File: src/rtl/spi_register_bridge.sv
// rtl/spi_register_bridge.sv - SPI frame receiver driving synth register-write strobes
// Optional readback path: define SPI_REGISTER_READBACK_EN.
// SYNC_STAGES must be at least 2.
module spi_register_bridge #(
  parameter int FRAME_BITS  = 40,
  parameter int SYNC_STAGES = 2
) (
  input  logic        i_Clock,
  input  logic        i_Reset,
  input  logic        i_SPI_SCK,
  input  logic        i_SPI_CS_N,
  input  logic        i_SPI_MOSI,
  output logic        o_SPI_MISO,
  output logic [11:0] o_RegisterNumber,
  output logic [23:0] o_RegisterValue,
  output logic        o_RegisterWriteEnable,
  output logic        o_FrameError
`ifdef SPI_REGISTER_READBACK_EN
  ,
  output logic        o_RegisterReadEnable,
  input  logic [23:0] i_RegisterReadValue
`endif
);

  localparam logic [3:0] CMD_WRITE   = 4'h1;
  localparam logic [3:0] CMD_READ    = 4'h2;
  localparam logic [5:0] FRAME_COUNT = 6'(FRAME_BITS);
  localparam logic [5:0] COUNT_MAX   = 6'd63;

  typedef enum logic [1:0] {
    WAIT_IDLE,
    IDLE,
    SHIFT,
    CHECK
  } state_t;

  logic [SYNC_STAGES-1:0] sck_sync;
  logic [SYNC_STAGES-1:0] cs_sync;
  logic [SYNC_STAGES-1:0] mosi_sync;
  logic                   sck_hist;
  logic                   cs_hist;

  logic sck_q;
  logic cs_q;
  logic mosi_q;
  logic sck_rise;
  logic cs_rise;
  logic cs_fall;

  state_t                 state;
  logic [5:0]             bit_count;
  logic [FRAME_BITS-1:0]  shift_reg;
  logic                   write_pending;
  logic [3:0]             command;
  logic                   read_allowed;

  assign sck_q    = sck_sync[SYNC_STAGES-1];
  assign cs_q     = cs_sync[SYNC_STAGES-1];
  assign mosi_q   = mosi_sync[SYNC_STAGES-1];
  assign sck_rise = sck_q & ~sck_hist;
  assign cs_rise  = cs_q & ~cs_hist;
  assign cs_fall  = ~cs_q & cs_hist;
  assign command  = shift_reg[FRAME_BITS-1 -: 4];

  // Sync chains reset to 0 so a frame in progress at reset never looks like idle CS_N.
  always_ff @(posedge i_Clock) begin
    if (i_Reset) begin
      sck_sync  <= '0;
      cs_sync   <= '0;
      mosi_sync <= '0;
      sck_hist  <= 1'b0;
      cs_hist   <= 1'b0;
    end else begin
      sck_sync  <= {sck_sync[SYNC_STAGES-2:0], i_SPI_SCK};
      cs_sync   <= {cs_sync[SYNC_STAGES-2:0], i_SPI_CS_N};
      mosi_sync <= {mosi_sync[SYNC_STAGES-2:0], i_SPI_MOSI};
      sck_hist  <= sck_q;
      cs_hist   <= cs_q;
    end
  end

`ifdef SPI_REGISTER_READBACK_EN
  logic        sck_fall;
  logic        read_active;
  logic        read_capture;
  logic [23:0] tx_reg;
  logic        miso_reg;

  assign sck_fall     = ~sck_q & sck_hist;
  assign read_allowed = (command == CMD_READ);
  assign o_SPI_MISO   = miso_reg;
`else
  assign read_allowed = 1'b0;
  assign o_SPI_MISO   = 1'b0;
`endif

  // Frame FSM: collect bits while CS_N is low, validate on CS_N rise, emit registered strobes.
  always_ff @(posedge i_Clock) begin
    if (i_Reset) begin
      state                 <= WAIT_IDLE;
      bit_count             <= '0;
      shift_reg             <= '0;
      write_pending         <= 1'b0;
      o_RegisterNumber      <= '0;
      o_RegisterValue       <= '0;
      o_RegisterWriteEnable <= 1'b0;
      o_FrameError          <= 1'b0;
`ifdef SPI_REGISTER_READBACK_EN
      o_RegisterReadEnable  <= 1'b0;
      read_active           <= 1'b0;
      read_capture          <= 1'b0;
      tx_reg                <= '0;
      miso_reg              <= 1'b0;
`endif
    end else begin
      o_RegisterWriteEnable <= 1'b0;
      o_FrameError          <= 1'b0;
      write_pending         <= 1'b0;

      // Outputs and strobe change together, one cycle after the frame was validated.
      if (write_pending) begin
        o_RegisterWriteEnable <= 1'b1;
        o_RegisterNumber      <= shift_reg[FRAME_BITS-5 -: 12];
        o_RegisterValue       <= shift_reg[23:0];
      end

`ifdef SPI_REGISTER_READBACK_EN
      o_RegisterReadEnable <= 1'b0;
      read_capture         <= 1'b0;
      if (read_capture) begin
        tx_reg <= i_RegisterReadValue;
      end
`endif

      case (state)
        WAIT_IDLE: begin
          if (cs_q) begin
            state <= IDLE;
          end
        end

        IDLE: begin
          if (cs_fall) begin
            state     <= SHIFT;
            bit_count <= '0;
            shift_reg <= '0;
`ifdef SPI_REGISTER_READBACK_EN
            read_active <= 1'b0;
`endif
          end
        end

        SHIFT: begin
          if (sck_rise) begin
            shift_reg <= {shift_reg[FRAME_BITS-2:0], mosi_q};
            if (bit_count != COUNT_MAX) begin
              bit_count <= bit_count + 6'd1;
            end
`ifdef SPI_REGISTER_READBACK_EN
            // Sixteenth bit completes command + register number of a READ.
            if (bit_count == 6'd15 && shift_reg[14:11] == CMD_READ) begin
              o_RegisterNumber     <= {shift_reg[10:0], mosi_q};
              o_RegisterReadEnable <= 1'b1;
              read_capture         <= 1'b1;
              read_active          <= 1'b1;
            end
`endif
          end
`ifdef SPI_REGISTER_READBACK_EN
          // Present the next read-data bit ahead of the host's sampling edge.
          if (sck_fall) begin
            if (read_active && bit_count >= 6'd16 && bit_count <= 6'd39) begin
              miso_reg <= tx_reg[23];
              tx_reg   <= {tx_reg[22:0], 1'b0};
            end else begin
              miso_reg <= 1'b0;
            end
          end
`endif
          if (cs_rise) begin
            state <= CHECK;
          end
        end

        CHECK: begin
          if (bit_count == FRAME_COUNT && command == CMD_WRITE) begin
            write_pending <= 1'b1;
          end else if (!(bit_count == FRAME_COUNT && read_allowed)) begin
            o_FrameError <= 1'b1;
          end
`ifdef SPI_REGISTER_READBACK_EN
          miso_reg    <= 1'b0;
          read_active <= 1'b0;
`endif
          state <= IDLE;
        end

        default: state <= WAIT_IDLE;
      endcase
    end
  end

endmodule

File: config.mk
export PLATFORM = ihp-sg13g2
export DESIGN_NAME = spi_register_bridge
export DESIGN_NICKNAME = d
export VERILOG_FILES = /design/src/rtl/spi_register_bridge.sv
export SDC_FILE = /design/constraint.sdc
export NUM_CORES = 1
export LEC_CHECK = 0
export ABC_AREA = 1
export BUFFER_PORTS_ARGS = -buffer_cell sg13g2_buf_2
export CAP_MARGIN = 0
export CORE_MARGIN = 30
export CORE_UTILIZATION = 30
export CTS_BUF_LIST = sg13g2_buf_16
export CTS_CLUSTER_DIAMETER = 50
export DETAILED_ROUTE_END_ITERATION = 7
export GPL_TIMING_DRIVEN = 0
export PLACE_DENSITY_LB_ADDON = 0.2
export SLEW_MARGIN = 20
export SYNTH_ARGS = -nofsm -noshare
export SYNTH_HDL_FRONTEND = slang
export SYNTH_SLANG_ARGS = --single-unit
File: constraint.sdc
create_clock -name i_Clock -period 1.1 [get_ports i_Clock]
set_input_delay 0.22 -clock i_Clock [delete_from_list [all_inputs] [get_ports i_Clock]]
set_output_delay 0.22 -clock i_Clock [all_outputs]
set_load 0.05 [all_outputs]
== Word level (Yosys, flattened, before mapping) ==
Cells that the tools add are included.

* Flip-flop bits (word level): 95
* Bits of input ports: 5
* Output and inout port bits: 39
* Word-level logic and storage cells: 53

* $add $sub $neg: 1
* Equal/unequal tests: 11
* Mux-type cells: 14
* Bitwise operators: 7
* Reductions and logical operators: 7

{| class="wikitable"
|+ Operators by type and width
! cell !! number
|-
| $mux W40 || 2
|-
| $pmux W40 S2 || 1
|-
| $mux W6 || 3
|-
| $pmux W6 S2 || 1
|-
| $ne A2 B2 Y1 const B || 5
|-
| $pmux W2 S4 || 1
|-
| $add A6 B1 Y6 const B || 1
|-
| $eq A6 B6 Y1 const B || 1
|-
| $mux W2 || 3
|-
| $ne A6 B6 Y1 const B || 1
|-
| $reduce_and A3 Y1 || 2
|-
| $eq A2 B2 Y1 const B || 2
|-
| $eq A4 B1 Y1 const B || 1
|-
| $not A1 Y1 || 4
|-
| $reduce_and A4 Y1 || 1
|-
| $and A1 B1 Y1 || 3
|-
| $mux W1 || 3
|-
| $eq A2 B1 Y1 const B || 1
|-
| $logic_not A2 Y1 || 1
|-
| $reduce_bool A2 Y1 || 1
|-
| $reduce_or A2 Y1 || 1
|-
| $logic_and A1 B1 Y1 || 1
|}

== Longest topological paths before layout ==
Gate-level depths: netlist (run 1).

* Depth after elaboration: 4
* Depth in mapped cells: 10
* Gate-level depth less buffers: 8

== Worst setup path after synthesis (run 1) ==
OpenSTA, ideal clock, no wires.

* Kind: register to register
* From: register state[1]
* To: register shift_reg[30]
* Arrival: 862 ps
* Data required time: 981 ps
* Path slack: 119 ps
* Stages on the path, launching flop included: 11
* Buffers on the path: 3
* Clock period less this slack: 981 ps
* Cell sequence: dfrbpq_1 -> inv_4 -> nor2_2 -> buf_8 -> nand3b_1 -> nand2_1 -> buf_8 -> inv_2 -> buf_4 -> a21oi_1 -> nor2_1

* Cells in the longest elaborated chain, start to end: 3
* Elaborated cells on any way between the ends: 7
* Those cells by class: eq/ne: 4; mux: 1; reduce/logical: 2

{| class="wikitable"
|+ RTL lines
! item !! line !! text
|-
| from (decl) || 50 || <nowiki>state_t state;</nowiki>
|-
| from (signal assigned) || 100 || <nowiki>state <= WAIT_IDLE;</nowiki>
|-
| from (signal assigned) || 138 || <nowiki>state <= IDLE;</nowiki>
|-
| from (signal assigned) || 144 || <nowiki>state <= SHIFT;</nowiki>
|-
| $eq A2 B2 Y1 / $eq A2 B1 Y1 (equally long branches) || 135 || <nowiki>case (state)</nowiki>
|-
| $ne A2 B2 Y1 (no source line) / $reduce_bool A2 Y1 (equally long branches) || -- ||
|-
| $reduce_and A3 Y1 (no source line) || -- ||
|-
| to (signal assigned) || 155 || <nowiki>shift_reg <= {shift_reg[FRAME_BITS-2:0], mosi_q};</nowiki>
|-
| to (decl) || 52 || <nowiki>logic [FRAME_BITS-1:0] shift_reg;</nowiki>
|}

Parallel ways exist; a longest one is shown, timed or not.
A chain may end at the register's enable or synchronous reset.

== Worst setup path in the final report (run 1) ==
* From: register cs_sync[1]
* To: register shift_reg[33]

* Cells in the longest elaborated chain, start to end: 4

{| class="wikitable"
|+ RTL lines
! item !! line !! text
|-
| from (decl) || 38 || <nowiki>logic [SYNC_STAGES-1:0] cs_sync;</nowiki>
|-
| from (signal assigned) || 75 || <nowiki>cs_sync <= {cs_sync[SYNC_STAGES-2:0], i_SPI_CS_N};</nowiki>
|-
| $not A1 Y1 || 62 || <nowiki>assign cs_fall = ~cs_q & cs_hist;</nowiki>
|-
| $and A1 B1 Y1 || 62 ||
|-
| $ne A2 B2 Y1 (no source line) || -- ||
|-
| $reduce_and A3 Y1 (no source line) || -- ||
|}

No other way between the ends.

==> results of run 1 <==
-- routing by layer --
layer | up-vias | part of all wire
Metal5 | - | 0
Metal4 | 0 | 0.011
Metal3 | 28 | 0.43
Metal2 | 1420 | 0.56
Metal1 | 1812 | -
-- area by class of cell --
type / count / area share
flip-flops and latches: 95 / 0.441
multi-input cells: 252 / 0.234
repair buffers: 94 / 0.112
clock buffers: 17 / 0.0730
tie cells: 96 / 0.0660
plain buffers: 31 / 0.0469
inverters: 47 / 0.0277
clock inverters: 1 / 0.000515
-- power groups by stage --
stage          logic, mW  registers (mW)  clock network (mW)
5_1_grt            0.165            4.72                3.45
2_1_floorplan     0.0898            4.75                   0
4_1_cts            0.139            4.72                3.32
3_3_place_gp       0.112            4.76                   0
6_report           0.147            4.72                3.25
3_5_place_dp       0.122            4.76                   0
-- worst min-delay path by stage --
| stage | start | slack [ns] | cells past startpoint | end |
|---|---|---|---|---|
| after detailed placement | cs_sync[0] | 0.25 | 1 | cs_sync[1] |
| after CTS | i_SPI_MOSI | 0.13 | 2 | mosi_sync[0] |
| final | i_SPI_SCK | 0.15 | 2 | sck_sync[0] |
| after global routing | i_SPI_SCK | 0.13 | 2 | sck_sync[0] |
| after global placement | cs_sync[0] | 0.25 | 1 | cs_sync[1] |
| after floorplan | cs_sync[0] | 0.25 | 1 | cs_sync[1] |
-- cell usage after synthesis --
master           number  share of area
sg13g2_dfrbpq_1      95           0.62
sg13g2_a21oi_1       81          0.098
sg13g2_o21ai_1       77          0.093
sg13g2_nor2_1        51          0.049
sg13g2_inv_1         45          0.033
sg13g2_buf_1         21          0.020
sg13g2_nand2_1       12          0.012
sg13g2_nor2b_1       11          0.013
sg13g2_buf_8          6          0.019
sg13g2_nand3_1        6         0.0073
sg13g2_buf_4          4         0.0077
sg13g2_nor3_1         4         0.0048
sg13g2_buf_2          2         0.0024
sg13g2_a221oi_1       1         0.0019
sg13g2_and2_1         1         0.0012
sg13g2_inv_2          1        0.00097
sg13g2_inv_4          1         0.0015
sg13g2_nand2_2        1         0.0015
sg13g2_nand2b_1       1         0.0012
sg13g2_nand3b_1       1         0.0017
sg13g2_nand4_1        1         0.0015
sg13g2_nor2_2         1         0.0015
sg13g2_nor2b_2        1         0.0017
sg13g2_nor3_2         1         0.0022
sg13g2_nor4_1         1         0.0015
sg13g2_tiehi          1        0.00097
sg13g2_tielo          1        0.00097
-- logic make-up (layout without fill, tap and decap cells) --
logic type	Yosys count	count (layout)	synth area share
other	2	96	0.00194
DFF	95	95	0.620
AOI/OAI and AO/OA	159	159	0.193
and+or+nand+nor	93	93	0.100
buffers and inverters	80	190	0.0844
-- repair_timing --
item,in CTS,in global routing
resized for setup,96,32
setup buffers,23,6
pin swaps,36,21
endpoints found under the setup margin,75,67
hold buffers,0,0
-- stage by stage --
step,hold WS (ns),utilization,cell area (sq um)
6_report,0.153,0.433,10600
5_1_grt,0.127,0.433,10600
4_1_cts,0.132,0.427,10400
3_5_place_dp,0.254,0.360,8770
3_3_place_gp,0.249,0.351,8550
2_1_floorplan,0.246,-,8180
==> implementation parameters, run 1 <==
Parameter                              Value

CTS
  TritonCTS clock tree    built
  Worst skew pair latency    0.22 ns
  Cell at the root of the clock tree    sg13g2_buf_16
  Clock sinks    95
  H-tree level count    4
  Deepest clock path buffer count    2
  Number of CTS-inserted buffers    17
  Clock-pin slew of the registers on the worst-case setup and hold paths    0.02 ns

Critical path
  Worst EP arrival    1.23 ns
  Worst reg2reg endpoint    shift_reg[33]
  Reg-to-reg startpoint    cs_sync[1]
  R2r setup slk    -0.03 ns
  Logic depth of the worst register-to-register path    10
  Slowest cell on crit path    sg13g2_nand4_1
  Logic depth of the worst path, buffers included    10
  Cell chain of the critical path    inv_1 -> nand4_1 -> nand2_2 -> buf_8 -> buf_16 -> inv_16 -> buf_16 -> buf_16 -> a21oi_2 -> nor2_2
  Buf+Inv Stages, Crit Path    6
  Worst setup path class    register to register
  Crit path max fanout    8
  Biggest cell delay along the critical path    0.21 ns
  Worst Setup SP    cs_sync[1]
  Worst endpoint required time    1.20 ns
  Worst setup path endpoint    shift_reg[33]
  Worst path most repeated cell    sg13g2_buf_16
  Cell family with the largest share of critical-path delay    buffers and inverters
  Element type at the critical path start    register
  Kind of end point of the critical path    register

Power
  Register share of total power    0.581
  Internal power summed over all cells    6.98 mW
  Psw    1.13 mW
  Total power draw    8.12 mW
  Share of total power consumed by net switching    0.140
  Clock network power share    0.401
  Areal power density over the cells    769 nW/um^2
  Comb pwr share    0.018
  P_leak    936 nW
  Maximum vdd ir drop    7.56 mV

Final layout
  Nets@finish    639
  Number of diodes    0
  Most frequent cells in the layout    sg13g2_tiehi (95), sg13g2_dfrbpq_1 (94), sg13g2_o21ai_1 (77), sg13g2_buf_2 (57), sg13g2_inv_1 (45)
  Fraction of layout instances using a drive strength above 1    0.251
  Area delta synth->final    40.8%
  Number of flip-flops in the largest register    40
  Register cell area after layout    4660 sq um
  Most common cell after layout, fill and taps aside    sg13g2_tiehi
  Layout fillers    1,467
  Non-filler instance count after layout    633
  Area used by multi-input combinational logic    2470 sq um

Routing
  Violation count after the first detailed-route iteration    122
  Number of nets with antenna violations after routing    0
  Total DRC errors in the routed layout    0
  Metal3 WL    6260 microns
  Sum of routed wire length over all layers    14,500 microns
  Via count    3,260
  Routed wl Metal4    161 microns
  TritonRoute pass-1 iters    4
  Vias per Instance    5.15
  Routed WL per cell    23.0 microns
  Sum of routed wire segments on Metal2    8120 microns

Floorplan
  Count of boundary I/O pins    44
  Die ar.    47,600 sq um
  Num rows    41
  Width of the chip    218 microns
  Initial Utilization    0.307
  Placeable Area    24,400 sq um
  Vertical die dimension    218 microns
  Inserted tap cell count    0

GRT
  Leftover overflow at the end of global routing    0
  GR Layer Usage Metal2    0.106
  Wire length of the first global-routing pass    22,800 microns
  Vias in the first global route    3,376
  Initial antenna violation count    0
  Peak-usage layer in the global routing report    Metal2
  Pin count of the biggest net entering global routing    17
  Metal3 track demand over resource    0.0660
  Metal4 track demand over resource    0.00109
  GRT Resource Usage Total    0.0423

Timing
  Measured slew at the worst slew-check pin    0.265 ns
  Setup Viol. Count Final    36
  Number of hold violations in the final report    0
  Minimum setup slack in the final design    -0.0276 ns
  Pins over their fanout limit    1
  Worst clock skew    0.00377 ns
  Relative max-transition margin    0.894
  Unrepaired setup endpoints after global routing    true
  Portion of the clock cycle consumed by the worst path in the final layout    1.03
  Max-slew violation count    0
  Post-layout min period    1.13 ns
  Sum of negative setup slack    -0.532 ns
  Highest clock rate    0.887 GHz

Placed design
  Dpl cells    594
  Weighted congestion at the end of routability-driven global placement    0.498
  HPWL reported at the end of detailed placement    10,500 microns
  Number of input and output port buffers inserted    41
  Setup Slack @ Placement    -0.466 ns

Synthesis
  Total number of yosys warnings    1
  Register bit total from synthesis    95
  Number of distinct library cell variants in the gate-level netlist after synthesis    27
  Proportion of synthesized chip area in sequential cells    0.620
  Syn Area/Cell    17.5 sq um
  Number of instances in the synthesized netlist    429
  Netlist Area Pre-Place    7500 sq um

Min path
  Class of the tightest hold or removal check    primary input to register

Job
  Max Cap Viol    0

Run status
  Violated checks    fanout limit, setup timing
  Run status    complete, but fails checks
(Power assumes the default switching activity.)
==> run 2, diff against run 1 <==
Settings changed: CORE_UTILIZATION 30 to 29.
==> implementation parameters, run 2 (synthesized netlist as in run 1, its figures left out) <==
Parameter                              Value

Run status
  Run status    complete, but fails checks
  Violated checks    fanout limit

Placed design
  Dpl cells    594 (unchanged)
  Setup Slack @ Placement    -0.456 ns (+0.00974 ns)
  HPWL reported at the end of detailed placement    10,800 microns (+2.9%)
  Number of input and output port buffers inserted    41 (unchanged)
  Weighted congestion at the end of routability-driven global placement    0.481 (-3.5%)

Floorplan
  Die ar.    48,800 sq um (+2.5%)
  Vertical die dimension    221 microns (+1.2%)
  Placeable Area    25,500 sq um (+4.3%)
  Width of the chip    221 microns (+1.2%)
  Num rows    42 (+2.4%)
  Count of boundary I/O pins    44 (unchanged)
  Inserted tap cell count    0 (unchanged)
  Initial Utilization    0.295 (-0.0127)

Critical path
  Worst Setup SP    state[1]
  R2r setup slk    0.04 ns (+0.07 ns)
  Worst setup path endpoint    shift_reg[12]
  Crit path max fanout    8 (unchanged)
  Worst setup path class    register to register
  Worst reg2reg endpoint    shift_reg[12]
  Logic depth of the worst register-to-register path    11 (+1)
  Worst endpoint required time    1.20 ns (about the same)
  Element type at the critical path start    register
  Reg-to-reg startpoint    state[1]
  Worst EP arrival    1.16 ns (-0.07 ns)
  Kind of end point of the critical path    register

Routing
  Via count    3,295 (+1.1%)
  Number of nets with antenna violations after routing    0 (unchanged)
  Vias per Instance    5.25 (+1.9%)
  Violation count after the first detailed-route iteration    103 (-16%)
  Routed WL per cell    23.2 microns (+1.1%)
  Total DRC errors in the routed layout    0 (unchanged)
  TritonRoute pass-1 iters    4 (unchanged)
  Sum of routed wire length over all layers    14,600 microns (+0.28%)

Final layout
  Most common cell after layout, fill and taps aside    sg13g2_tiehi
  Most frequent cells in the layout    sg13g2_tiehi (95), sg13g2_dfrbpq_1 (94), sg13g2_o21ai_1 (77), sg13g2_buf_2 (56), sg13g2_nor2_1 (48)
  Final design utilization    0.409 (-0.0235)
  Number of flip-flops in the largest register    40 (unchanged)
  Layout fillers    1,573 (+7.2%)
  Nets@finish    634 (-0.78%)
  Area delta synth->final    38.9%
  Number of diodes    0 (unchanged)
  Fraction of layout instances using a drive strength above 1    0.232 (-0.0187)
  Non-filler instance count after layout    628 (-0.79%)

GRT
  Initial antenna violation count    0 (unchanged)
  Vias in the first global route    3,528 (+4.5%)
  Pin count of the biggest net entering global routing    17 (unchanged)
  Peak-usage layer in the global routing report    Metal2
  Leftover overflow at the end of global routing    0 (unchanged)
  Wire length of the first global-routing pass    23,000 microns (+0.91%)
  GRT Resource Usage Total    0.0417 (-0.000536)
  Metal3 track demand over resource    0.0665 (+0.000479)
  Metal4 track demand over resource    0.000538 (-0.000551)
  GR Layer Usage Metal2    0.104 (-0.00248)

CTS
  Deepest clock path buffer count    2 (unchanged)
  Number of CTS-inserted buffers    17 (unchanged)
  Cell at the root of the clock tree    sg13g2_buf_16
  Clock sinks    95 (unchanged)
  Hold buffer count at cts    0 (unchanged)
  Clock-pin slew of the registers on the worst-case setup and hold paths    0.02 ns (about the same)
  Worst skew pair latency    0.22 ns (about the same)
  TritonCTS clock tree    built
  H-tree level count    4 (unchanged)

Timing
  Unrepaired setup endpoints after global routing    true
  Setup Viol. Count Final    0 (-100%)
  Highest clock rate    0.942 GHz (+6.3%)
  Measured slew at the worst slew-check pin    0.227 ns (-0.0374 ns)
  Portion of the clock cycle consumed by the worst path in the final layout    0.965 (-0.0603)
  Pins over their fanout limit    1 (unchanged)
  Max-slew violation count    0 (unchanged)
  Post-layout min period    1.06 ns (-0.0664 ns)
  Relative max-transition margin    0.909 (+0.0149)
  Worst clock skew    0.00623 ns (+0.00246 ns)
  Minimum setup slack in the final design    0.0388 ns (+0.0664 ns)
  Number of hold violations in the final report    0 (unchanged)

Power
  Maximum vdd ir drop    7.65 mV (+1.1%)
  P_leak    1010 nW (+7.7%)
  Areal power density over the cells    778 nW/um^2 (+1.2%)
  Total power draw    8.11 mW (-0.12%)

Min path
  Class of the tightest hold or removal check    primary input to register

Job
  Max Cap Viol    0 (unchanged)
-- run 2: critical path, stage by stage (launching register included) --
cell and delay, ns:
sg13g2_dfrbpq_2 0.20, sg13g2_inv_4 0.03, sg13g2_nor2_2 0.06, sg13g2_nand3b_1 0.12, sg13g2_nand2_2 0.07, sg13g2_buf_8 0.09, sg13g2_buf_16 0.09, sg13g2_inv_16 0.04
sg13g2_buf_16 0.07, sg13g2_buf_16 0.08, sg13g2_a21oi_2 0.06, sg13g2_nor2_1 0.04
-- run 2: timing repair --
| item | 4_1_cts | 5_1_grt |
|---|---|---|
| setup endpoints to repair | 75 | 61 |
| pin swaps | 32 | 21 |
| setup buffers | 12 | 8 |
| gates resized for setup | 88 | 24 |
| gates cloned | 0 | 0 |
-- run 2: how the worst min path moves through the flow --
stage	from	depth (start not counted)	endpoint	slack, ns
2_1_floorplan	cs_sync[0]	1	cs_sync[1]	0.25
3_3_place_gp	cs_sync[0]	1	cs_sync[1]	0.25
3_5_place_dp	sck_sync[0]	1	sck_sync[1]	0.26
4_1_cts	i_SPI_MOSI	2	mosi_sync[0]	0.14
5_1_grt	i_SPI_SCK	2	sck_sync[0]	0.14
6_report	i_SPI_CS_N	2	cs_sync[0]	0.16
-- run 2: metal layers --
layer,vias up,wire [microns]
Metal5,-,0
Metal4,0,82
Metal3,22,6170
Metal2,1473,8330
Metal1,1800,-
-- run 2: final cells by class --
cell class,instances,area [sq um],area share
clock buffers,17,771,0.0740
inverters,47,294,0.0282
plain buffers,32,513,0.0493
flip-flops and latches,95,4660,0.447
clock inverters,1,5.44,0.000522
multi-input cells,252,2410,0.231
tie cells,96,697,0.0669
repair buffers,88,1080,0.104
-- run 2: where the power goes --
group,switching (mW),total [mW],internal [mW]
Combinational,0.101,0.145,0.0434
Clock,1.01,3.24,2.23
Sequential,0.0101,4.72,4.71
Total,1.12,8.11,6.98
-- run 2: through the flow --
| stage | area (sq um) | setup TNS (ns) | hold slack (ns) |
|---|---|---|---|
| 2_1_floorplan | 8180 | 0 | 0.246 |
| 3_3_place_gp | 8550 | -1.11 | 0.249 |
| 3_5_place_dp | 8770 | -19.36 | 0.255 |
| 4_1_cts | 10300 | -0.350 | 0.139 |
| 5_1_grt | 10400 | -0.999 | 0.141 |
| 6_report | 10400 | 0 | 0.157 |
==> run 3, diff against run 2 <==
Settings changed: GPL_ROUTABILITY_DRIVEN from default to 1, PLACE_DENSITY_LB_ADDON 0.2 to default.
==> implementation parameters, run 3 (synthesized netlist as in run 1, its figures left out) <==
Parameter                              Value

Min path
  Class of the tightest hold or removal check    primary input to register
  Hold-critical path depth    2 (unchanged)

Routing
  Sum of routed wire length over all layers    14,500 microns (-0.56%)
  Total DRC errors in the routed layout    0 (unchanged)
  TritonRoute pass-1 iters    4 (unchanged)
  Via count    3,311 (+0.49%)
  Vias per Instance    5.26 (+0.17%)
  Violation count after the first detailed-route iteration    144 (+40%)
  Number of nets with antenna violations after routing    0 (unchanged)
  Routed WL per cell    23.0 microns (-0.87%)

Critical path
  Logic depth of the worst register-to-register path    11 (unchanged)
  Worst endpoint required time    1.20 ns (about the same)
  Worst EP arrival    1.23 ns (+0.07 ns)
  Worst setup path class    register to register
  Crit path max fanout    8 (unchanged)
  Element type at the critical path start    register
  Kind of end point of the critical path    register

Power
  Maximum vdd ir drop    10.5 mV (+37%)
  Total power draw    8.10 mW (-0.12%)
  P_leak    1010 nW (+0.25%)
  Areal power density over the cells    780 nW/um^2 (+0.29%)

CTS
  Clock sinks    95 (unchanged)
  TritonCTS clock tree    built
  Cell at the root of the clock tree    sg13g2_buf_16
  Worst skew pair latency    0.22 ns (about the same)
  Deepest clock path buffer count    2 (unchanged)
  Clock-pin slew of the registers on the worst-case setup and hold paths    0.02 ns (about the same)
  H-tree level count    4 (unchanged)
  Number of CTS-inserted buffers    17 (unchanged)

Timing
  Measured slew at the worst slew-check pin    0.260 ns (+0.0327 ns)
  Post-layout min period    1.13 ns (+0.0685 ns)
  Pins over their fanout limit    1 (unchanged)
  Relative max-transition margin    0.896 (-0.0130)
  Number of hold violations in the final report    0 (unchanged)
  Portion of the clock cycle consumed by the worst path in the final layout    1.03 (+0.0623)
  Minimum setup slack in the final design    -0.0297 ns (-0.0685 ns)
  Worst clock skew    0.0130 ns (+0.00674 ns)
  Highest clock rate    0.885 GHz (-6.1%)
  Unrepaired setup endpoints after global routing    true
  Max-slew violation count    0 (unchanged)
  Setup Viol. Count Final    15 (+15)

Final layout
  Area delta synth->final    38.4%
  Fraction of layout instances using a drive strength above 1    0.244 (+0.0120)
  Nets@finish    636 (+0.32%)
  Layout fillers    1,548 (-1.6%)
  Design Area, Final    10,400 sq um (-0.40%)
  Number of flip-flops in the largest register    40 (unchanged)
  Most frequent cells in the layout    sg13g2_tiehi (95), sg13g2_dfrbpq_1 (94), sg13g2_o21ai_1 (77), sg13g2_buf_2 (54), sg13g2_a21oi_1 (47)
  Most common cell after layout, fill and taps aside    sg13g2_tiehi
  Register cell area after layout    4660 sq um (unchanged)
  Number of diodes    0 (unchanged)
  Area used by multi-input combinational logic    2460 sq um (+2.3%)

GRT
  Pin count of the biggest net entering global routing    17 (unchanged)
  GRT Resource Usage Total    0.0407 (-0.000992)
  Initial antenna violation count    0 (unchanged)
  Wire length of the first global-routing pass    22,500 microns (-2.4%)
  Leftover overflow at the end of global routing    0 (unchanged)
  Vias in the first global route    3,440 (-2.5%)

Floorplan
  Count of boundary I/O pins    44 (unchanged)
  Width of the chip    221 microns (unchanged)
  Placeable Area    25,500 sq um (unchanged)
  Num rows    42 (unchanged)
  Inserted tap cell count    0 (unchanged)
  Vertical die dimension    221 microns (unchanged)
  Die ar.    48,800 sq um (unchanged)
  Initial Utilization    0.295 (unchanged)

Job
  Max Cap Viol    0 (unchanged)

Placed design
  HPWL reported at the end of detailed placement    10,100 microns (-6.8%)
  Number of input and output port buffers inserted    41 (unchanged)
  Area after detailed placement    8770 sq um (unchanged)
  Weighted congestion at the end of routability-driven global placement    0.486 (+1.1%)

Run status
  Run status    complete, but fails checks
  Violated checks    fanout limit, setup timing
[run 3: worst paths after layout]
check	from	end	slack [ns]
max	state[1]	shift_reg[23]	-0.03
min	i_SPI_MOSI	mosi_sync[0]	0.16
max reg2reg	state[1]	shift_reg[23]	-0.03
min reg2reg	sck_sync[0]	sck_sync[1]	0.26
[run 3: layout make-up]
class / instances / area share
Buffer: 32 / 0.0432
Clock buffer: 17 / 0.0743
Clock inverter: 1 / 0.000524
Inverter: 47 / 0.0266
Multi-Input combinational cell: 252 / 0.237
Sequential cell: 95 / 0.449
Tie cell: 96 / 0.0671
Timing Repair Buffer: 90 / 0.103
[run 3: power by group]
group	switching [mW]	internal [mW]	total (mW)
logic	0.101	0.0414	0.143
registers	0.0102	4.71	4.72
clock network	1.01	2.23	3.24
[run 3: worst max-delay path, cell delays in order, from the launching register on]
cell and delay (ns):
sg13g2_dfrbpq_2 0.19, sg13g2_inv_4 0.04, sg13g2_buf_8 0.07, sg13g2_nand4_1 0.15
sg13g2_nand2_2 0.07, sg13g2_buf_8 0.09, sg13g2_buf_16 0.08, sg13g2_inv_8 0.04
sg13g2_buf_16 0.07, sg13g2_buf_16 0.07, sg13g2_a21oi_2 0.08, sg13g2_nor2_2 0.05
[run 3: metrics by stage]
| stage | hold WS, ns | worst slack [ns] | instances | utilization | TNS (ns) |
|---|---|---|---|---|---|
| after floorplan | 0.246 | 0.119 | 523 | - | 0 |
| after global placement | 0.249 | -0.0708 | 564 | 0.336 | -0.592 |
| after detailed placement | 0.251 | -0.419 | 594 | 0.345 | -16.94 |
| after CTS | 0.126 | -0.0556 | 634 | 0.403 | -1.25 |
| after global routing | 0.118 | -0.128 | 630 | 0.408 | -3.62 |
| final | 0.156 | -0.0297 | 630 | 0.408 | -0.129 |
[run 3: what timing repair did]
| action | in CTS | in global routing |
|---|---|---|
| hold endpoints to repair | 0 | 0 |
| pin swaps | 15 | 14 |
| resized for setup | 78 | 36 |
| hold buffers | 0 | 0 |
| setup endpoints to repair | 73 | 74 |
| gates cloned | 0 | 0 |
| setup buffers | 23 | 2 |
[run 3: layer usage]
| layer | wire length, microns | GRT usage | share of wire |
|---|---|---|---|
| Metal2 | 8010 | 0.104 | 0.55 |
| Metal4 | 541 | 0.00260 | 0.037 |
| Metal5 | 0 | 0 | 0 |
| Metal3 | 5940 | 0.0613 | 0.41 |
